The PDK used here is ASAP7 with modified .lib files: the timing, capacitance and power values were changed, while the .lef, .gds and wire RC files are unchanged. All results below are for the modified .lib, and differ from what the original PDK gives.

## config.mk

```make
export PLATFORM = asap7
export DESIGN_NAME = fetch_ctl_flat
export DESIGN_NICKNAME = d
export VERILOG_FILES = /design/src/rtl/simplecore_pkg.sv /design/src/rtl/fetch_ctl_if.sv /design/src/rtl/fetch_ctl_satcnt.sv /design/src/rtl/fetch_ctl.sv /design/src/flat_wrapper.sv
export SDC_FILE = /design/constraint.sdc
export NUM_CORES = 1
export LEC_CHECK = 0
export CORE_AREA = 1 1 7.3 8.1
export CORNER = TC
export CTS_BUF_LIST = BUFx4_ASAP7_75t_R BUFx8_ASAP7_75t_R
export DETAILED_ROUTE_END_ITERATION = 8
export DIE_AREA = 0 0 8.3 9.1
export DONT_BUFFER_PORTS = 1
export PLACE_DENSITY = 0.75
export SYNTH_ARGS = -nofsm -noshare
export SYNTH_HDL_FRONTEND = slang
export SYNTH_SLANG_ARGS = --single-unit
export TC_NLDM_LIB_FILES = /design/modified/asap7sc7p5t_AO_RVT_TT_nldm_211120.lib /design/modified/asap7sc7p5t_INVBUF_RVT_TT_nldm_220122.lib /design/modified/asap7sc7p5t_OA_RVT_TT_nldm_211120.lib /design/modified/asap7sc7p5t_SIMPLE_RVT_TT_nldm_211120.lib /design/modified/asap7sc7p5t_SEQ_RVT_TT_nldm_220123.lib
export TNS_END_PERCENT = 30
```

## constraint.sdc

```tcl
# times in ps, capacitances in fF
create_clock -name clk -period 830 [get_ports clk]
set_input_delay 83 -clock clk [delete_from_list [all_inputs] [get_ports clk]]
set_output_delay 83 -clock clk [all_outputs]
set_load 2 [all_outputs]
```

## src/rtl/simplecore_pkg.sv

```systemverilog
// Shared simplecore front-end definitions: fetch FSM state encoding and defaults.
package simplecore_pkg;

    typedef enum logic [2:0] {
        IDLE,
        FETCH,
        REQ_GAP,
        ISSUE,
        ERROR
    } fetch_state_t;

    localparam int unsigned WAIT_MAX_DEFAULT = 64;

endpackage

```

## src/rtl/fetch_ctl_if.sv

```systemverilog
// Fetch handshake bundle: instruction-memory req/ack, decode valid/ready, branch redirect.
interface fetch_ctl_if #(
    parameter int unsigned DATA_W = 16
);
    logic              imem_req;
    logic              imem_ack;
    logic [DATA_W-1:0] imem_rdata;
    logic              inst_valid;
    logic [DATA_W-1:0] inst_data;
    logic              inst_ready;
    logic              br_taken;
    logic              br_ready;

    modport master (
        output imem_req,
        input  imem_ack,
        input  imem_rdata,
        output inst_valid,
        output inst_data,
        input  inst_ready,
        input  br_taken,
        output br_ready
    );

    modport slave (
        input  imem_req,
        output imem_ack,
        output imem_rdata,
        input  inst_valid,
        input  inst_data,
        output inst_ready,
        output br_taken,
        input  br_ready
    );
endinterface

```

## src/rtl/fetch_ctl_satcnt.sv

```systemverilog
// Saturating up-counter with synchronous active-low reset and synchronous clear.
module fetch_ctl_satcnt #(
    parameter int unsigned W = 16
) (
    input  logic         clk,
    input  logic         nreset,
    input  logic         clr,
    input  logic         inc,
    output logic [W-1:0] count
);

    always_ff @(posedge clk) begin
        if (!nreset || clr) begin
            count <= '0;
        end else if (inc && (count != '1)) begin
            count <= count + W'(1);
        end
    end

endmodule

```

## src/rtl/fetch_ctl.sv

```systemverilog
// simplecore fetch sequencer: imem handshake, one-entry instruction buffer, redirects, ack timeout.
// Define FETCH_CTL_PERF_CNT_EN to build the fetch/flush performance counters.
module fetch_ctl
    import simplecore_pkg::*;
#(
    parameter int unsigned DATA_W   = 16,
    parameter int unsigned WAIT_MAX = WAIT_MAX_DEFAULT,
    parameter int unsigned CNT_W    = 16
) (
    input  logic             clk,
    input  logic             nreset,
    fetch_ctl_if.master      bus,
    output logic             iAregCtl,
    output logic             pc_step,
    output logic             fetch_err,
    output logic [CNT_W-1:0] fetch_cnt,
    output logic [CNT_W-1:0] flush_cnt
);

    localparam int unsigned       WAIT_W    = $clog2(WAIT_MAX);
    localparam logic [WAIT_W-1:0] WAIT_LAST = WAIT_W'(WAIT_MAX - 1);

    fetch_state_t      state;
    logic [WAIT_W-1:0] wait_cnt;
    logic [DATA_W-1:0] inst_q;
    logic              in_fetch;
    logic              ack_fetch;
    logic              br_ready;
    logic              redirect;

    always_comb begin
        in_fetch  = (state == FETCH);
        ack_fetch = in_fetch & bus.imem_ack;
        br_ready  = ack_fetch | (state == ISSUE);
        redirect  = bus.br_taken & br_ready;
        iAregCtl  = redirect;
        pc_step   = ack_fetch & ~bus.br_taken;
    end

    assign bus.br_ready  = br_ready;
    assign bus.inst_data = inst_q;

    // Held at zero outside FETCH, so every entry into FETCH starts a fresh count.
    fetch_ctl_satcnt #(.W(WAIT_W)) u_wait_cnt (
        .clk    (clk),
        .nreset (nreset),
        .clr    (~in_fetch),
        .inc    (in_fetch & ~bus.imem_ack),
        .count  (wait_cnt)
    );

    always_ff @(posedge clk) begin
        if (!nreset) begin
            state          <= IDLE;
            bus.imem_req   <= 1'b0;
            bus.inst_valid <= 1'b0;
            inst_q         <= '0;
            fetch_err      <= 1'b0;
        end else begin
            case (state)
                IDLE, REQ_GAP: begin
                    state        <= FETCH;
                    bus.imem_req <= 1'b1;
                end
                FETCH: begin
                    if (bus.imem_ack) begin
                        bus.imem_req <= 1'b0;
                        // A redirect on the ack cycle drops the word and re-requests from the new target.
                        if (bus.br_taken) begin
                            state <= REQ_GAP;
                        end else begin
                            state          <= ISSUE;
                            inst_q         <= bus.imem_rdata;
                            bus.inst_valid <= 1'b1;
                        end
                    end else if (wait_cnt == WAIT_LAST) begin
                        state        <= ERROR;
                        bus.imem_req <= 1'b0;
                        fetch_err    <= 1'b1;
                    end
                end
                ISSUE: begin
                    if (bus.br_taken) begin
                        state          <= REQ_GAP;
                        bus.inst_valid <= 1'b0;
                    end else if (bus.inst_ready) begin
                        state          <= FETCH;
                        bus.inst_valid <= 1'b0;
                        bus.imem_req   <= 1'b1;
                    end
                end
                ERROR: begin
                    state <= ERROR;
                end
                default: begin
                    state          <= IDLE;
                    bus.imem_req   <= 1'b0;
                    bus.inst_valid <= 1'b0;
                end
            endcase
        end
    end

`ifdef FETCH_CTL_PERF_CNT_EN
    fetch_ctl_satcnt #(.W(CNT_W)) u_fetch_cnt (
        .clk    (clk),
        .nreset (nreset),
        .clr    (1'b0),
        .inc    (ack_fetch),
        .count  (fetch_cnt)
    );

    fetch_ctl_satcnt #(.W(CNT_W)) u_flush_cnt (
        .clk    (clk),
        .nreset (nreset),
        .clr    (1'b0),
        .inc    (redirect),
        .count  (flush_cnt)
    );
`else
    assign fetch_cnt = '0;
    assign flush_cnt = '0;
`endif

endmodule

```

## src/flat_wrapper.sv

```systemverilog
// flat-port wrapper written by rule: the top's interface ports become plain ports
module fetch_ctl_flat import simplecore_pkg::*;
#(
    parameter int unsigned DATA_W   = 16,
    parameter int unsigned WAIT_MAX = WAIT_MAX_DEFAULT,
    parameter int unsigned CNT_W    = 16
)
  (clk, nreset, iAregCtl, pc_step, fetch_err, fetch_cnt, flush_cnt, bus_imem_req, bus_imem_ack, bus_imem_rdata, bus_inst_valid, bus_inst_data, bus_inst_ready, bus_br_taken, bus_br_ready);
  fetch_ctl_if #(.DATA_W(DATA_W)) bus_i ();
  input  logic clk;
  input  logic nreset;
  output logic iAregCtl;
  output logic pc_step;
  output logic fetch_err;
  output logic [CNT_W-1:0] fetch_cnt;
  output logic [CNT_W-1:0] flush_cnt;
  output wire logic [$bits(bus_i.imem_req)-1:0] bus_imem_req;
  input wire logic [$bits(bus_i.imem_ack)-1:0] bus_imem_ack;
  input wire logic [$bits(bus_i.imem_rdata)-1:0] bus_imem_rdata;
  output wire logic [$bits(bus_i.inst_valid)-1:0] bus_inst_valid;
  output wire logic [$bits(bus_i.inst_data)-1:0] bus_inst_data;
  input wire logic [$bits(bus_i.inst_ready)-1:0] bus_inst_ready;
  input wire logic [$bits(bus_i.br_taken)-1:0] bus_br_taken;
  output wire logic [$bits(bus_i.br_ready)-1:0] bus_br_ready;
  assign bus_imem_req = bus_i.imem_req;
  assign bus_i.imem_ack = bus_imem_ack;
  assign bus_i.imem_rdata = bus_imem_rdata;
  assign bus_inst_valid = bus_i.inst_valid;
  assign bus_inst_data = bus_i.inst_data;
  assign bus_i.inst_ready = bus_inst_ready;
  assign bus_i.br_taken = bus_br_taken;
  assign bus_br_ready = bus_i.br_ready;
  fetch_ctl #(.DATA_W(DATA_W), .WAIT_MAX(WAIT_MAX), .CNT_W(CNT_W)) u_core (.clk(clk), .nreset(nreset), .bus(bus_i), .iAregCtl(iAregCtl), .pc_step(pc_step), .fetch_err(fetch_err), .fetch_cnt(fetch_cnt), .flush_cnt(flush_cnt));
endmodule
```

## asap7_excerpts/config.mk

```make
# From asap7/config.mk (excerpt)
# A value set with ?= is a default, which the design's own settings replace.
export DONT_USE_CELLS          = *x1p*_ASAP7* *xp*_ASAP7*
export DONT_USE_CELLS          += SDF* ICG*
export PLACE_DENSITY ?= 0.60
export MIN_ROUTING_LAYER       ?= M2
export MIN_CLK_ROUTING_LAYER   ?= M4
export MAX_ROUTING_LAYER       ?= M7
```

## asap7_excerpts/tech.lef

```lef
# From asap7/lef/asap7_tech_1x_201209.lef (excerpt)
LAYER M1
  TYPE ROUTING ;
  DIRECTION VERTICAL ;
  PITCH 0.036 ;
  WIDTH 0.018 ;
END M1
LAYER M2
  TYPE ROUTING ;
  DIRECTION HORIZONTAL ;
  WIDTH 0.018 ;
  PITCH 0.045 0.036 ;
END M2
LAYER M3
  TYPE ROUTING ;
  DIRECTION VERTICAL ;
  PITCH 0.036 ;
  WIDTH 0.018 ;
END M3
LAYER M4
  TYPE ROUTING ;
  DIRECTION HORIZONTAL ;
  PITCH 0.048 ;
  WIDTH 0.024 ;
END M4
LAYER M5
  TYPE ROUTING ;
  DIRECTION VERTICAL ;
  PITCH 0.048 ;
  WIDTH 0.024 ;
END M5
LAYER M6
  TYPE ROUTING ;
  DIRECTION HORIZONTAL ;
  PITCH 0.064 ;
  WIDTH 0.032 ;
END M6
LAYER M7
  TYPE ROUTING ;
  DIRECTION VERTICAL ;
  PITCH 0.064 ;
  WIDTH 0.032 ;
  TYPE ROUTING ;
  DIRECTION VERTICAL ;
END M7
# From asap7/lef/asap7sc7p5t_28_R_1x_220121a.lef (excerpt)
SITE asap7sc7p5t
  CLASS CORE ;
  SIZE 0.054 BY 0.270 ;
END asap7sc7p5t
```

## asap7_excerpts/setRC.tcl

```tcl
# From asap7/setRC.tcl (excerpt)
# Resistance in kohm and capacitance in fF, per um of wire. Final timing uses extracted values instead.
set_layer_rc -layer M2 -resistance 4.62311E-02 -capacitance 1.84542E-01
set_layer_rc -layer M3 -resistance 3.63251E-02 -capacitance 1.53955E-01
set_layer_rc -layer M4 -resistance 2.03083E-02 -capacitance 1.89434E-01
set_layer_rc -layer M5 -resistance 1.93005E-02 -capacitance 1.71593E-01
set_layer_rc -layer M6 -resistance 1.18619E-02 -capacitance 1.76146E-01
set_layer_rc -layer M7 -resistance 1.25311E-02 -capacitance 1.47030E-01
set_wire_rc -signal -resistance 3.23151E-02 -capacitance 1.73323E-01
set_wire_rc -clock -resistance 5.13971E-02 -capacitance 1.44549E-01
```

## asap7_excerpts/modified/cells.lib

```liberty
/* modified .lib (not the original values) */
/* Excerpt of the modified library that the flow read. Cells: for some kinds of gate, the type with
   the most total area after synthesis of the first run. It also covers part of the worst setup path
   after layout of the first run. Delay tables are given for some arcs of that path, cut to the rows
   and columns near its slews and loads. The other tables are samples, cut to their first index
   points. All files have the units and conditions of the first. Everything else is left out. */
/* /design/modified/asap7sc7p5t_AO_RVT_TT_nldm_211120.lib (modified) */
library (asap7sc7p5t_AO_RVT_TT_nldm_211120) {
  delay_model : table_lookup;
  capacitive_load_unit (1,ff);
  leakage_power_unit : "1pW";
  time_unit : "1ps";
  voltage_unit : "1V";
  nom_voltage : 0.7;
  lu_table_template (delay_template_7x7_x1) {
    variable_1 : input_net_transition;
    variable_2 : total_output_net_capacitance;
  }
  cell (AO21x1_ASAP7_75t_R) {
    area : 0.08748;
    leakage_power () {
      value : 95.8531;
    }
    pin (Y) {
      direction : output;
      function : "(A1 * A2) + (B)";
      timing () {
        related_pin : "A1";
        timing_sense : positive_unate;
        timing_type : combinational;
        cell_rise (delay_template_7x7_x1) {
          index_1 ("5, 10, 20");
          index_2 ("0.72, 1.44");
          values ( \
            "28.2719, 33.8209", \
            "30.1505, 35.6968", \
            "33.6012, 39.1534" \
          );
        }
      }
    }
    pin (A1) {
      direction : input;
      capacitance : 0.583826;
      rise_capacitance : 0.583826;
      fall_capacitance : 0.574853;
    }
    pin (A2) {
      direction : input;
      capacitance : 0.598521;
      rise_capacitance : 0.598521;
      fall_capacitance : 0.59809;
    }
    pin (B) {
      direction : input;
      capacitance : 0.599274;
      rise_capacitance : 0.592735;
      fall_capacitance : 0.599274;
    }
  }
}
/* /design/modified/asap7sc7p5t_INVBUF_RVT_TT_nldm_220122.lib (modified) */
library (asap7sc7p5t_INVBUF_RVT_TT_nldm_211120) {
  lu_table_template (delay_template_7x7_x1) {
    variable_1 : input_net_transition;
    variable_2 : total_output_net_capacitance;
  }
  power_lut_template (power_template_7x7_x1) {
    variable_1 : input_transition_time;
    variable_2 : total_output_net_capacitance;
  }
  cell (BUFx2_ASAP7_75t_R) {
    area : 0.0729;
    leakage_power () {
      value : 237.381;
    }
    pin (Y) {
      direction : output;
      function : "A";
      timing () {
        related_pin : "A";
        timing_sense : positive_unate;
        timing_type : combinational;
        cell_rise (delay_template_7x7_x1) {
          index_1 ("5, 10, 20");
          index_2 ("1.44, 2.88");
          values ( \
            "18.853, 22.5442", \
            "20.832, 24.4456", \
            "24.4285, 28.0665" \
          );
        }
      }
      internal_power () {
        related_pin : "A";
        rise_power (power_template_7x7_x1) {
          index_1 ("5, 10");
          index_2 ("1.44, 2.88, 5.76");
          values ( \
            "0.295448, 0.309577, 0.322335", \
            "0.289252, 0.302207, 0.316656" \
          );
        }
      }
    }
    pin (A) {
      direction : input;
      capacitance : 0.603735;
      rise_capacitance : 0.603735;
      fall_capacitance : 0.60368;
    }
  }
  cell (INVx1_ASAP7_75t_R) {
    area : 0.04374;
    leakage_power () {
      value : 59.3442;
    }
    pin (Y) {
      direction : output;
      function : "!A";
    }
    pin (A) {
      direction : input;
      capacitance : 0.632327;
      rise_capacitance : 0.632327;
      fall_capacitance : 0.63204;
    }
  }
  cell (INVx2_ASAP7_75t_R) {
    area : 0.05832;
    pin (Y) {
      direction : output;
      function : "!A";
      timing () {
        related_pin : "A";
        timing_sense : negative_unate;
        timing_type : combinational;
        cell_rise (delay_template_7x7_x1) {
          index_1 ("80, 160");
          index_2 ("1.44, 2.88, 5.76, 11.52, 23.04");
          values ( \
            "37.0461, 50.3988, 70.4856, 99.6577, 143.334", \
            "49.9994, 68.423, 96.6865, 137.052, 195.56" \
          );
        }
      }
    }
    pin (A) {
      direction : input;
      capacitance : 1.21667;
      rise_capacitance : 1.21667;
      fall_capacitance : 1.21544;
    }
  }
}
/* /design/modified/asap7sc7p5t_OA_RVT_TT_nldm_211120.lib (modified) */
library (asap7sc7p5t_OA_RVT_TT_nldm_211120) {
  lu_table_template (delay_template_7x7_x1) {
    variable_1 : input_net_transition;
    variable_2 : total_output_net_capacitance;
  }
  power_lut_template (power_template_7x7_x1) {
    variable_1 : input_transition_time;
    variable_2 : total_output_net_capacitance;
  }
  cell (OA211x2_ASAP7_75t_R) {
    area : 0.11664;
    leakage_power () {
      value : 212.318;
    }
    pin (Y) {
      direction : output;
      function : "(A1 * B * C) + (A2 * B * C)";
      timing () {
        related_pin : "A1";
        timing_sense : positive_unate;
        timing_type : combinational;
        cell_rise (delay_template_7x7_x1) {
          index_1 ("5, 10, 20");
          index_2 ("1.44, 2.88");
          values ( \
            "28.6541, 33.2143", \
            "30.1888, 34.7547", \
            "33.56, 38.1094" \
          );
        }
      }
      internal_power () {
        related_pin : "C";
        when : "(!A1 * A2 * B)";
        rise_power (power_template_7x7_x1) {
          index_1 ("5, 10, 20");
          index_2 ("1.44, 2.88, 5.76");
          values ( \
            "0.200696, 0.207288, 0.215711", \
            "0.198594, 0.205335, 0.214336", \
            "0.197097, 0.203321, 0.211781" \
          );
        }
      }
    }
    pin (A1) {
      direction : input;
      capacitance : 0.483211;
      rise_capacitance : 0.478292;
      fall_capacitance : 0.483211;
    }
    pin (A2) {
      direction : input;
      capacitance : 0.511739;
      rise_capacitance : 0.511484;
      fall_capacitance : 0.511739;
    }
    pin (B) {
      direction : input;
      capacitance : 0.389874;
      rise_capacitance : 0.389874;
      fall_capacitance : 0.383674;
    }
    pin (C) {
      direction : input;
      capacitance : 0.400409;
      rise_capacitance : 0.400409;
      fall_capacitance : 0.391897;
    }
  }
}
/* /design/modified/asap7sc7p5t_SIMPLE_RVT_TT_nldm_211120.lib (modified) */
library (asap7sc7p5t_SIMPLE_RVT_TT_nldm_211120) {
  lu_table_template (delay_template_7x7_x1) {
    variable_1 : input_net_transition;
    variable_2 : total_output_net_capacitance;
  }
  cell (AND3x1_ASAP7_75t_R) {
    area : 0.08748;
    leakage_power () {
      value : 111.844;
    }
    pin (Y) {
      direction : output;
      function : "(A * B * C)";
    }
    pin (A) {
      direction : input;
      capacitance : 0.513087;
      rise_capacitance : 0.512519;
      fall_capacitance : 0.513087;
    }
    pin (B) {
      direction : input;
      capacitance : 0.481123;
      rise_capacitance : 0.481123;
      fall_capacitance : 0.470758;
    }
    pin (C) {
      direction : input;
      capacitance : 0.480492;
      rise_capacitance : 0.480492;
      fall_capacitance : 0.469171;
    }
  }
  cell (AND4x1_ASAP7_75t_R) {
    area : 0.10206;
    pin (Y) {
      direction : output;
      function : "(A * B * C * D)";
      timing () {
        related_pin : "A";
        timing_sense : positive_unate;
        timing_type : combinational;
        cell_rise (delay_template_7x7_x1) {
          index_1 ("40, 80");
          index_2 ("1.44, 2.88");
          values ( \
            "45.4727, 53.5034", \
            "53.7712, 61.9824" \
          );
        }
      }
    }
    pin (A) {
      direction : input;
      capacitance : 0.517319;
      rise_capacitance : 0.516313;
      fall_capacitance : 0.517319;
    }
    pin (B) {
      direction : input;
      capacitance : 0.480693;
      rise_capacitance : 0.480693;
      fall_capacitance : 0.470817;
    }
    pin (C) {
      direction : input;
      capacitance : 0.477894;
      rise_capacitance : 0.477894;
      fall_capacitance : 0.466398;
    }
    pin (D) {
      direction : input;
      capacitance : 0.493968;
      rise_capacitance : 0.493968;
      fall_capacitance : 0.482678;
    }
  }
  cell (NAND2x1_ASAP7_75t_R) {
    area : 0.08748;
    leakage_power () {
      value : 97.622;
    }
    pin (Y) {
      direction : output;
      function : "(!A) + (!B)";
      timing () {
        related_pin : "B";
        timing_sense : negative_unate;
        timing_type : combinational;
        cell_fall (delay_template_7x7_x1) {
          index_1 ("10, 20, 40");
          index_2 ("11.52, 23.04");
          values ( \
            "44.1848, 81.4809", \
            "47.8876, 85.1074", \
            "55.7485, 92.8375" \
          );
        }
      }
    }
    pin (A) {
      direction : input;
      capacitance : 0.970379;
      rise_capacitance : 0.970379;
      fall_capacitance : 0.934892;
    }
    pin (B) {
      direction : input;
      capacitance : 0.970524;
      rise_capacitance : 0.969066;
      fall_capacitance : 0.970524;
    }
  }
  cell (NOR2x1_ASAP7_75t_R) {
    area : 0.08748;
    leakage_power () {
      value : 134.583;
    }
    pin (Y) {
      direction : output;
      function : "(!A * !B)";
      timing () {
        related_pin : "A";
        timing_sense : negative_unate;
        timing_type : combinational;
        cell_rise (delay_template_7x7_x1) {
          index_1 ("5, 10, 20");
          index_2 ("0.72, 1.44, 2.88");
          values ( \
            "12.3449, 16.0767, 23.4285", \
            "14.3448, 18.1061, 25.4961", \
            "17.5202, 21.7056, 29.1352" \
          );
        }
      }
    }
    pin (A) {
      direction : input;
      capacitance : 1.14155;
      rise_capacitance : 1.09867;
      fall_capacitance : 1.14155;
    }
    pin (B) {
      direction : input;
      capacitance : 1.15959;
      rise_capacitance : 1.15959;
      fall_capacitance : 1.15677;
    }
  }
  cell (OR2x2_ASAP7_75t_R) {
    area : 0.08748;
    leakage_power () {
      value : 129.16;
    }
    pin (Y) {
      direction : output;
      function : "(A) + (B)";
      timing () {
        related_pin : "A";
        timing_sense : positive_unate;
        timing_type : combinational;
        cell_rise (delay_template_7x7_x1) {
          index_1 ("5, 10, 20");
          index_2 ("1.44, 2.88");
          values ( \
            "27.6613, 32.7052", \
            "30.2989, 35.3665", \
            "35.3332, 40.3355" \
          );
        }
      }
    }
    pin (A) {
      direction : input;
      capacitance : 0.547254;
      rise_capacitance : 0.535095;
      fall_capacitance : 0.547254;
    }
    pin (B) {
      direction : input;
      capacitance : 0.562425;
      rise_capacitance : 0.562425;
      fall_capacitance : 0.561124;
    }
  }
  cell (TIELOx1_ASAP7_75t_R) {
    area : 0.04374;
    leakage_power () {
      value : 2.31783;
    }
    pin (L) {
      direction : output;
      function : "0";
    }
  }
}
/* /design/modified/asap7sc7p5t_SEQ_RVT_TT_nldm_220123.lib (modified) */
library (asap7sc7p5t_SEQ_RVT_TT_nldm_220123) {
  lu_table_template (delay_template_7x7) {
    variable_1 : input_net_transition;
    variable_2 : total_output_net_capacitance;
  }
  power_lut_template (passive_power_template_7x1) {
    variable_1 : input_transition_time;
  }
  cell (DFFHQNx1_ASAP7_75t_R) {
    area : 0.2916;
    leakage_power () {
      value : 284.874;
    }
    pin (QN) {
      direction : output;
      function : "IQN";
      timing () {
        related_pin : "CLK";
        timing_sense : non_unate;
        timing_type : rising_edge;
        cell_fall (delay_template_7x7) {
          index_1 ("20, 40");
          index_2 ("1.44, 2.88, 5.76, 11.52");
          values ( \
            "110.722, 127.269, 152.004, 193.065", \
            "121.925, 138.468, 163.208, 204.299" \
          );
        }
      }
    }
    pin (CLK) {
      direction : input;
      capacitance : 0.403526;
      rise_capacitance : 0.403297;
      fall_capacitance : 0.403526;
      internal_power () {
        when : "(!D * !QN)";
        fall_power (passive_power_template_7x1) {
          index_1 ("5, 10");
          values ( \
            "0.631221, 0.627446" \
          );
        }
      }
    }
    pin (D) {
      direction : input;
      capacitance : 0.474999;
      rise_capacitance : 0.474999;
      fall_capacitance : 0.47235;
    }
    ff (IQN,IQNN) {
      clocked_on : "CLK";
      next_state : "!D";
    }
  }
}
```

The following results are with the modified .lib, not the original.
Yosys cells after proc, flatten, opt, wreduce, memory -nomap -nowiden
Index checks and enable logic that the tools add are counted.

Register bits: 28. Latch bits: 0. Memory bits (writable): 0. ROM bits: 0. Bits of input ports: 21. Output and inout port bits: 54. Logic and storage cells: 56. Memories: 0.

Add/subtract/negate cells: 1. Multipliers: 0. Div/mod/pow operators: 0. Magnitude comparators: 0. Eq/ne operators: 12. Shift-type cells: 0. Muxes and demuxes: 16. Bitwise logic cells: 10. Reductions and logical operators: 11.

Operator list (number): $mux W3 (4); $pmux W3 S4 (1); $mux W1 (9); $ne A2 B2 Y1 const B (4); $reduce_and A4 Y1 (2); $add A6 B1 Y6 const B (1); $eq A3 B2 Y1 const B (2); $eq A6 B6 Y1 const B (1); $ne A3 B3 Y1 const B (2); $ne A6 B6 Y1 const B (1); $reduce_and A3 Y1 (2); $not A1 Y1 (5); $and A1 B1 Y1 (4); $pmux W1 S4 (1); $eq A3 B1 Y1 const B (1); $eq A3 B3 Y1 const B (1); $logic_not A3 Y1 (1); $pmux W1 S3 (1); $reduce_or A3 Y1 (1); $reduce_and A2 Y1 (1); $reduce_or A2 Y1 (1); $logic_and A1 B1 Y1 (1); $logic_not A1 Y1 (1); $logic_or A1 B1 Y1 (1); $or A1 B1 Y1 (1).

Longest topological paths before layout
Gate-level depths: netlist of the first run.

Depth in word-level cells: 4. Gate-level depth with buffers: 6. Mapped depth without buffers: 5.

Cells and area by module
From an unflattened synthesis of the first run, not the netlist that was laid out.

Cells, all modules: 190. Area total of the unflattened synthesis: 21.841 um^2.

By module, submodules not included: fetch_ctl (instances 1, cells an instance 153, area an instance 17.161 um^2, sequential area each 6.415 um^2); fetch_ctl_satcnt (instances 1, cells an instance 37, area an instance 4.680 um^2, sequential area each 1.750 um^2).

Worst setup path before layout of the first run
Ideal clock, no wire load.

Path kind: flip-flop to flip-flop. Start: register u_core.state[1]. End: register u_core.u_wait_cnt.count[4]. Library setup time: 40.6 ps. Arrival: 405.7 ps. Path slack: 383.7 ps. Cell stages (with the launch flop): 6. Path buffers: 0. Path through: DFFHQNx1 -> INVx4 -> OR4x1 -> OR5x1 -> NAND2x1 -> AND3x2.

Word-level cells in the longest chain between the ends: 3. Elaborated cells on any way between the ends: 5.

RTL lines: from (decl) (RTL line fetch_ctl.sv:23) `fetch_state_t state;`; from (signal assigned) (RTL line fetch_ctl.sv:54) `state <= IDLE;`; from (signal assigned) (RTL line fetch_ctl.sv:62) `state <= FETCH;`; from (signal assigned) (RTL line fetch_ctl.sv:70) `state <= REQ_GAP;`; $eq A3 B1 Y1 * (RTL line fetch_ctl.sv:32) `in_fetch = (state == FETCH);`; $and A1 B1 Y1 / $not A1 Y1 (equally long branches) (RTL line fetch_ctl.sv:48, fetch_ctl.sv:47); $logic_and A1 B1 Y1 / $logic_or A1 B1 Y1 (equally long branches) (RTL line fetch_ctl_satcnt.sv:15, fetch_ctl_satcnt.sv:13); to (signal assigned) (RTL line fetch_ctl_satcnt.sv:16) `count <= count + W'(1);`; to (decl) (RTL line fetch_ctl_satcnt.sv:9) `output logic [W-1:0] count`.

Mark *: on every way between the ends. The rest lies on a longest branch, timed or not. A chain may end at the register's enable or synchronous reset.

Final worst setup path of the first run
Start: register u_core.state[0]. End: output port pc_step.

Word-level cells in the longest chain between the ends: 3.

RTL lines: $eq A3 B1 Y1 (RTL line fetch_ctl.sv:32); $and A1 B1 Y1 (RTL line fetch_ctl.sv:33) `ack_fetch = in_fetch & bus.imem_ack;`; $and A1 B1 Y1 (RTL line fetch_ctl.sv:37) `pc_step = ack_fetch & ~bus.br_taken;`; to (decl) (RTL line flat_wrapper.sv:13) `output logic pc_step;`.

Every way passes these cells.

Cells and area after synthesis of the first run, for the excerpt's cell types
Instances and area: DFFHQNx1 (number 28, area 8.165 um^2); BUFx2 (number 36, area 2.624 um^2); OA211x2 (number 21, area 2.449 um^2); OR2x2 (number 17, area 1.487 um^2); INVx1 (number 25, area 1.094 um^2); NAND2x1 (number 7, area 0.612 um^2); AND3x1 (number 6, area 0.525 um^2); AO21x1 (number 4, area 0.350 um^2); AND4x1 (number 3, area 0.306 um^2); NOR2x1 (number 2, area 0.175 um^2); INVx2 (number 2, area 0.117 um^2); TIELOx1 (number 1, area 0.044 um^2); other types (10) (number 30, area 2.960 um^2); all cells (number 182, area 20.908 um^2).

Cell delays on the worst setup path of the routed design of the first run
Loads are pin plus wire capacitance. Wire resistance can move a delay away from a plain table lookup.

Path kind: flip-flop to output port. Launch clock arrival: 59.1 ps.

Arcs: DFFHQNx1 (pins CLK -> QN, transitions rise -> fall, wire delay to the input 0.0 ps, input transition 27.8 ps, output load 4.85 fF, arc delay 148.4 ps); INVx2 (pins A -> Y, transitions fall -> rise, wire delay to the input 0.2 ps, input transition 98.9 ps, output load 4.05 fF, arc delay 63.4 ps); AND4x1 (pins A -> Y, transitions rise -> rise, wire delay to the input 0.4 ps, input transition 77.7 ps, output load 1.68 fF, arc delay 54.6 ps); NAND2x1 (pins B -> Y, transitions rise -> fall, wire delay to the input 0.1 ps, input transition 29.5 ps, output load 12.00 fF, arc delay 52.4 ps); INVx2 (pins A -> Y, transitions fall -> rise, wire delay to the input 1.5 ps, input transition 97.3 ps, output load 11.94 fF, arc delay 109.0 ps).

Arrival: 489.9 ps. Data required time: 747.0 ps. Path slack: 257.1 ps.

The following results are with the modified .lib, not the original.
==> results.toml, run 1 <==
[outcome]
status = "complete, no violations"

[yosys]
syn_avg_cell_area_sq_um = 0.1149
synthMostInstantiatedCell = "BUFx2"
syn-cell-area_sq_um = 20.91
synthTopCellsByCount = "BUFx2 (36), DFFHQNx1 (28), INVx1 (25)"
yosysWarnings = 1
ys_ff_latch = 28
seq_area_frac_synth_pct = 39.05
synth_area_leaders = "DFFHQNx1 (39%), BUFx2 (13%), OA211x2 (12%)"
synthDistinctLibCells = 22
async_reset_ff_share_pct = 0
synthCells = 182
synth_top_area_cell = "DFFHQNx1"
synth_top_area_share_pct = 39.05
yosys_most_used_dff = "DFFHQNx1"

[worst_setup_path]
cp-end-kind = "output port"
critPathMaxFanout = 17
crit_type = "flop to output port"
critPathArrivalTime_ps = 490
startpoint_type = "flop"
worst-r2r-cell-count = 5
worstPathRequired_ps = 747

[detailed_routing]
drtIter0Drc = 47
routed_wl_um = 356
final_antenna_net_count = 0
vias_per_cell = 5.784
routed-wl-m3_um = 127
firstDrtPassIters = 2
vias = 1336
routedWlPerCell_um = 1.541
wl_m4_um = 60
drc = 0
drt-m2-wl_um = 126

[timing]
setup_ws_ps = 257.1
tightest_slew_ps = 168.9
hold_viol_final = 0
period_needed_ps = 572.9
fin_hold_ws_ps = 4.944
fmax_mhz = 1745
drv_slew = 0
skew_ps = 2.748
rsz0062_at_grt = "no"
finalSetupViolCount = 0
maxSlewHeadroom_pct = 47.22
fin_setup_tns_ps = 0
post-route-period-util_pct = 69.03

[cts]
clk_pin_slew_worst_paths_ps = 28
clk_latency_ps = 59
cts_root_buffer = "BUFx4"
cts_tree = "done"
htreeDepth = 1
cts_hold_buffers = 0
cts_setup_buffers = 0
numCtsBuffers = 3
cts_buffer_depth = 2
clkSinkCount = 28
postCtsResizedCells = 0

[layout]
multi_input_area_sq_um = 8.690
drive_above_1_share_pct = 31.28
fill_cells = 239
seqCellArea_sq_um = 8.165
finalNonFillerCells = 231
num_antenna_cells = 0
fin_nets = 202
area_growth_pct = 2.230
postLayoutCoreUtil_pct = 48.61

[global_route]
track_usage_pct = 5.643
grt_max_degree = 26
grt_pass1_wl_um = 533
grt_pass1_vias = 1232
gr-total-overflow = 0

[floorplan]
rows = 26
die_w_um = 8.300
die_height_um = 9.100
ios = 75
core_area_sq_um = 43.97
dieArea_sq_um = 75.53
start_util_pct = 47.55

[flow_run]
max-cap-violations = 0

[place]
place_ws_ps = 318.1
gp_congestion = 0.4944
dp_hpwl_um = 275.8
portBuffers = 0
placed_cells = 228

[worst_hold_path]
hold_path_class = "input port to flop"
min_delay_path_depth = 1

[pwr]
p_leak_nw = 20.57
peakVddDrop_mv = 0.8594
power.density_mw_per_mm2 = 3745
[flip-flops by register name, summed over array words and instances (netlist names)]
name,count
u_core.bus.imem_req,1
u_core.bus.inst_data,16
u_core.bus.inst_valid,1
u_core.fetch_err,1
u_core.state,3
u_core.u_wait_cnt.count,6
[per-stage QoR]
stage | cell area, sq um | total power, mW
after floorplan | 22.26 | 0.06419
after CTS | 21.37 | 0.08028
after global routing | 21.37 | 0.08202
after global placement | 21.07 | 0.06029
final | 21.37 | 0.08004
after detailed placement | 21.07 | 0.06033
[final timing paths]
| check | slack, ps | start | to |
|---|---|---|---|
| hold reg to reg | 112 | u_core.u_wait_cnt.count[4] | u_core.u_wait_cnt.count[4] |
| setup reg to reg | 325 | u_core.state[0] | u_core.bus.inst_data[13] |
| setup / recovery | 257 | u_core.state[0] | pc_step |
| hold / removal | 5 | nreset | u_core.state[0] |
[power breakdown]
group	internal (mW)	switching, mW
logic	0.00522	0.00624
registers	0.0461	0.000929
clock network	0.0113	0.0103
[critical path: stages, from the launching register on]
cell      delay, ps
DFFHQNx1        148
INVx2            63
AND4x1           55
NAND2x1          52
INVx2           109
[cell usage in the layout, fill, tap and decap left out, drive strengths merged]
cell type / instances
BUF: 3
OA21: 6
NAND2: 7
OR4: 4
OR5: 2
OA211: 21
NOR2: 2
DFFHQN: 28
OR2: 17
AND2: 5
AO21: 4
AOI21: 2
TIELO: 32
AND5: 2
INV: 28
AND3: 7
AND4: 3
OR3: 6
[final cells by class]
type	instances	share of cell area [%]
tie	32	6.548
multi-input combinational	88	40.65
tap	52	7.094
inverter	28	6.071
sequential	28	38.20
clock buffer	3	1.432
[kinds of logic (layout without fill, tap and decap cells)]
| group | Yosys count | count (layout) | synth area share, % |
|---|---|---|---|
| other cells | 1 | 32 | 0.2092 |
| buf+inv | 65 | 31 | 19.18 |
| compound gates | 33 | 33 | 17.43 |
| simple gates | 55 | 55 | 24.13 |
| flops | 28 | 28 | 39.05 |
[per-layer routing]
metal	vias to the layer above	part of all wire (%)	track usage [%]
M4	48	17	3.603
M5	0	12	3.631
M6	0	0	0
M7	-	0	0
M2	647	35	12.04
M3	106	36	8.940
M1	535	-	-
Note: power is estimated with default switching activity, not from simulation.
==> run 2: changes to the inputs <==
clock period = 595 ps   (was 830 ps; I/O delays follow)
The following results are with the modified .lib, not the original.
==> results.toml, run 2 (synthesized netlist as in run 1, its figures left out) <==
[timing]
fmax_mhz = 1810
maxSlewHeadroom_pct = 50.23
post-route-period-util_pct = 92.84
skew_ps = 2.566
drv_slew = 0
tightest_slew_ps = 159.3
period_needed_ps = 552.4
hold_viol_final = 0
fin_setup_tns_ps = 0
finalSetupViolCount = 0
rsz0062_at_grt = "no"

[worst_setup_path]
ff2ff_setup_slack_ps = 87
crit_end = "pc_step"
crit_type = "flop to output port"
startpoint_type = "flop"
rr_endpoint = "u_core.bus.inst_data[13]"
crit_buf_inv = 2
slowest_delay_ps = 150
critPathMaxFanout = 17
worstPathRequired_ps = 536
crit_top_cell = "INVx2"
cp-end-kind = "output port"
cp_slowest_cell = "DFFHQNx1"
crit_cells = 4
r2r_start = "u_core.state[0]"
critPathArrivalTime_ps = 493
startpoint = "u_core.state[0]"
worst-r2r-cell-count = 5
cpLargestDelayFamily = "buffers and inverters"
crit_path_cell_trace = "INVx2 > AND4x1 > NAND2x1 > INVx2"

[cts]
clkSinkCount = 28
clk_latency_ps = 59
postCtsResizedCells = 0
clk_pin_slew_worst_paths_ps = 27
htreeDepth = 1
cts_tree = "done"
cts_root_buffer = "BUFx4"
numCtsBuffers = 3
cts_setup_buffers = 0
cts_buffer_depth = 2

[place]
dp_hpwl_um = 277.4
placed_cells = 229
portBuffers = 0
gp_congestion = 0.5002

[layout]
drive_above_1_share_pct = 32.04
seqCellArea_sq_um = 8.165
final_cell_mix = "TIELOx1 (32), DFFHQNx1 (28), INVx1 (25)"
fin_nets = 204
fill_cells = 241
finalNonFillerCells = 233
area_growth_pct = 2.997
largest_reg_flops = 16
num_antenna_cells = 0
multi_input_area_sq_um = 8.690
final_common_cell = "TIELOx1"

[floorplan]
start_util_pct = 47.55
dieArea_sq_um = 75.53
die_w_um = 8.300
rows = 26
die_height_um = 9.100
core_area_sq_um = 43.97
ios = 75

[global_route]
grt_pass1_vias = 1224
grt_max_degree = 25
gr-usage-m4_pct = 3.492
gr-total-overflow = 0
grt_pass1_wl_um = 538
track_usage_pct = 5.649
grt_use_m3_pct = 8.501
top_usage_layer = "M2"
grtUsagem2_pct = 12.45

[pwr]
p_clk_share_pct = 26.6
peakVddDrop_mv = 1.150
comb_power_share_pct = 14.6
internal_power_mw = 0.08744
p_seq_share_pct = 58.8
power.density_mw_per_mm2 = 5178
sw_frac_of_total_pct = 21.56
p_leak_nw = 21.05
switching_power_mw = 0.02404

[worst_hold_path]
hold_path_class = "input port to flop"

[detailed_routing]
routedWlPerCell_um = 1.554
vias = 1357
final_antenna_net_count = 0
firstDrtPassIters = 3
vias_per_cell = 5.824
drtIter0Drc = 32
drc = 0
routed_wl_um = 362

[outcome]
status = "complete, no violations"

[flow_run]
max-cap-violations = 0
==> run 2: final cells by class <==
class	instances	area share [%]
sequential	28	37.91
timing repair buffer	2	0.7448
multi-input combinational	88	40.35
inverter	28	6.026
tap	52	7.041
tie	32	6.500
clock buffer	3	1.422
==> run 2: metal layers <==
layer,up-vias,wire length [um]
M1,539,-
M2,668,130
M3,107,132
M4,43,57
M5,0,42
M6,0,0
M7,-,0
==> run 2: worst min path at each step <==
| stage | from | to | slack, ps | cells past startpoint |
|---|---|---|---|---|
| 2_1_floorplan | nreset | u_core.u_wait_cnt.count[1] | 81 | 2 |
| 3_3_place_gp | nreset | u_core.fetch_err | 57 | 1 |
| 3_5_place_dp | nreset | u_core.state[0] | 56 | 1 |
| 4_1_cts | nreset | u_core.fetch_err | 4 | 2 |
| 5_1_grt | nreset | u_core.state[2] | 2 | 1 |
| 6_report | nreset | u_core.state[2] | 5 | 1 |
==> run 2: per-stage QoR <==
step | area, sq um | utilization, % | worst slack (ps) | hold WS (ps) | power [mW]
2_1_floorplan | 22.26 | - | 148.7 | 81.41 | 0.08954
3_3_place_gp | 21.16 | 48.11 | 89.50 | 56.82 | 0.08412
3_5_place_dp | 21.16 | 48.11 | 80.42 | 56.36 | 0.08415
4_1_cts | 21.53 | 48.97 | 41.03 | 3.549 | 0.1122
5_1_grt | 21.53 | 48.97 | 16.51 | 2.146 | 0.1145
6_report | 21.53 | 48.97 | 42.60 | 5.226 | 0.1115
==> run 2: power by group through the flow <==
stage | Sequential, mW | Clock [mW] | Combinational [mW]
floorplan | 0.0681 | 0 | 0.0214
global placement | 0.0682 | 0 | 0.0159
detailed placement | 0.0683 | 0 | 0.0159
CTS | 0.0656 | 0.0305 | 0.0162
global route | 0.0657 | 0.0316 | 0.0172
finish | 0.0656 | 0.0296 | 0.0163
==> run 2: what timing repair did <==
action	4_1_cts	5_1_grt
endpoints found under the setup margin	0	0
endpoints found under the hold margin	2	0
hold buffers	1	0
==> run 2: worst reg2reg max path, stage delays in order, from the launching register on <==
cell and delay, ps:
DFFHQNx1 150, INVx2 65, AND4x1 55, NAND2x1 51
INVx2 111, OA211x2 55
==> run 3: changes to the inputs <==
GPL_TIMING_DRIVEN = 0   (was not set)
RECOVER_POWER = 25   (was not set)
The following results are with the modified .lib, not the original.
==> results.toml, run 3 (synthesized netlist as in run 1, its figures left out) <==
[pwr]
total_power_mw = 0.1284
power.density_mw_per_mm2 = 5293
peakVddDrop_mv = 1.549
p_leak_nw = 29.40

[worst_setup_path]
critPathMaxFanout = 10
cp_slowest_cell = "DFFHQNx1"
rr_endpoint = "u_core.u_wait_cnt.count[4]"
startpoint_type = "flop"
slowest_delay_ps = 155
crit_path_cell_trace = "INVx2 > AND4x1 > NAND2x1 > INVx2 > BUFx3"
cpLargestDelayFamily = "buffers and inverters"
crit_top_cell = "INVx2"
critPathArrivalTime_ps = 471
worstPathRequired_ps = 536
crit_buf_inv = 3
r2r_start = "u_core.state[1]"
crit_type = "flop to output port"
ff2ff_setup_slack_ps = 124
cp-end-kind = "output port"
worst-r2r-cell-count = 5

[layout]
final_cell_mix = "BUFx2 (36), TIELOx1 (32), DFFHQNx1 (28)"
final_common_cell = "BUFx2"
largest_reg_flops = 16
fin_nets = 239
drive_above_1_share_pct = 43.32
area_growth_pct = 16.04
num_antenna_cells = 0

[detailed_routing]
routedWlPerCell_um = 1.398
drtIter0Drc = 32
vias = 1446
final_antenna_net_count = 0
drc = 0
routed_wl_um = 376
vias_per_cell = 5.375
firstDrtPassIters = 2

[cts]
cts_hold_buffers = 0
clkSinkCount = 28
cts_buffer_depth = 2
numCtsBuffers = 3
postCtsResizedCells = 0
clk_pin_slew_worst_paths_ps = 29
cts_root_buffer = "BUFx4"
clk_latency_ps = 59
htreeDepth = 1
cts_setup_buffers = 0
cts_tree = "done"

[worst_hold_path]
hold_path_class = "input port to flop"
hold_start = "nreset"
min_delay_path_depth = 2
hold_path_end = "u_core.u_wait_cnt.count[1]"

[floorplan]
dieArea_sq_um = 75.53
start_util_pct = 47.55
rows = 26
die_height_um = 9.100
die_w_um = 8.300
ios = 75
core_area_sq_um = 43.97

[timing]
drv_slew = 0
fmax_mhz = 1885
fin_setup_tns_ps = 0
post-route-period-util_pct = 89.15
hold_viol_final = 0
period_needed_ps = 530.5
maxSlewHeadroom_pct = 46.98
skew_ps = 2.728
rsz0062_at_grt = "no"
finalSetupViolCount = 0
tightest_slew_ps = 169.7

[outcome]
status = "complete, no violations"

[flow_run]
max-cap-violations = 0

[place]
portBuffers = 0
gp_congestion = 0.4981
dp_hpwl_um = 299.4

[global_route]
grt_pass1_vias = 1410
gr-total-overflow = 0
track_usage_pct = 6.142
grt_pass1_wl_um = 591
grt_max_degree = 16
## run 3: worst register-to-register path: cells and delay by family, from the launching register on
kind / cells / stage delay [ps]
buffers and inverters: 1 / 47
DFF: 1 / 180
and+or+nand+nor: 4 / 228
## run 3: worst max-delay path by stage
stage,slack (ps),start,to,cells after the start
after floorplan,149,u_core.state[1],u_core.u_wait_cnt.count[4],5
after global placement,119,u_core.state[1],u_core.u_wait_cnt.count[4],5
after detailed placement,121,u_core.state[1],u_core.u_wait_cnt.count[4],5
after CTS,61,u_core.state[0],pc_step,5
after global routing,44,u_core.state[0],pc_step,5
final,65,u_core.state[0],pc_step,5
## run 3: stage by stage
stage | hold slack, ps | setup WS, ps | utilization [%] | area (sq um) | cells
after global routing | 11.91 | 43.53 | 55.17 | 24.26 | 269
after detailed placement | 87.74 | 121.2 | 54.08 | 23.78 | 265
final | 11.15 | 64.55 | 55.17 | 24.26 | 269
after CTS | 10.82 | 61.09 | 55.17 | 24.26 | 269
after global placement | 87.92 | 119.5 | 54.08 | 23.78 | 265
after floorplan | 81.41 | 148.7 | - | 22.26 | 213
## run 3: metal layers
layer	share of wire, %	routed length [um]	up-vias	GRT usage, %
M7	0	0	-	0
M6	0	0	0	0
M5	11	40	0	3.095
M4	15	55	43	3.326
M3	37	140	118	11.17
M2	37	139	675	12.69
M1	-	-	610	-
## run 3: power by group
group | switching [mW] | leakage (nW) | internal [mW]
Sequential | 0.00134 | 7.69 | 0.0643
Combinational | 0.0101 | 20.7 | 0.0126
Clock | 0.0149 | 1.04 | 0.0252
Total | 0.0264 | 29.4 | 0.102
## run 3: layout make-up
type | count | area (sq um)
fill | 265 | 19.71
inverter | 28 | 1.298
clock buffer | 4 | 0.4811
sequential | 28 | 8.165
multi-input combinational | 88 | 8.690
tap | 52 | 1.516
buffer | 37 | 2.712
tie | 32 | 1.400
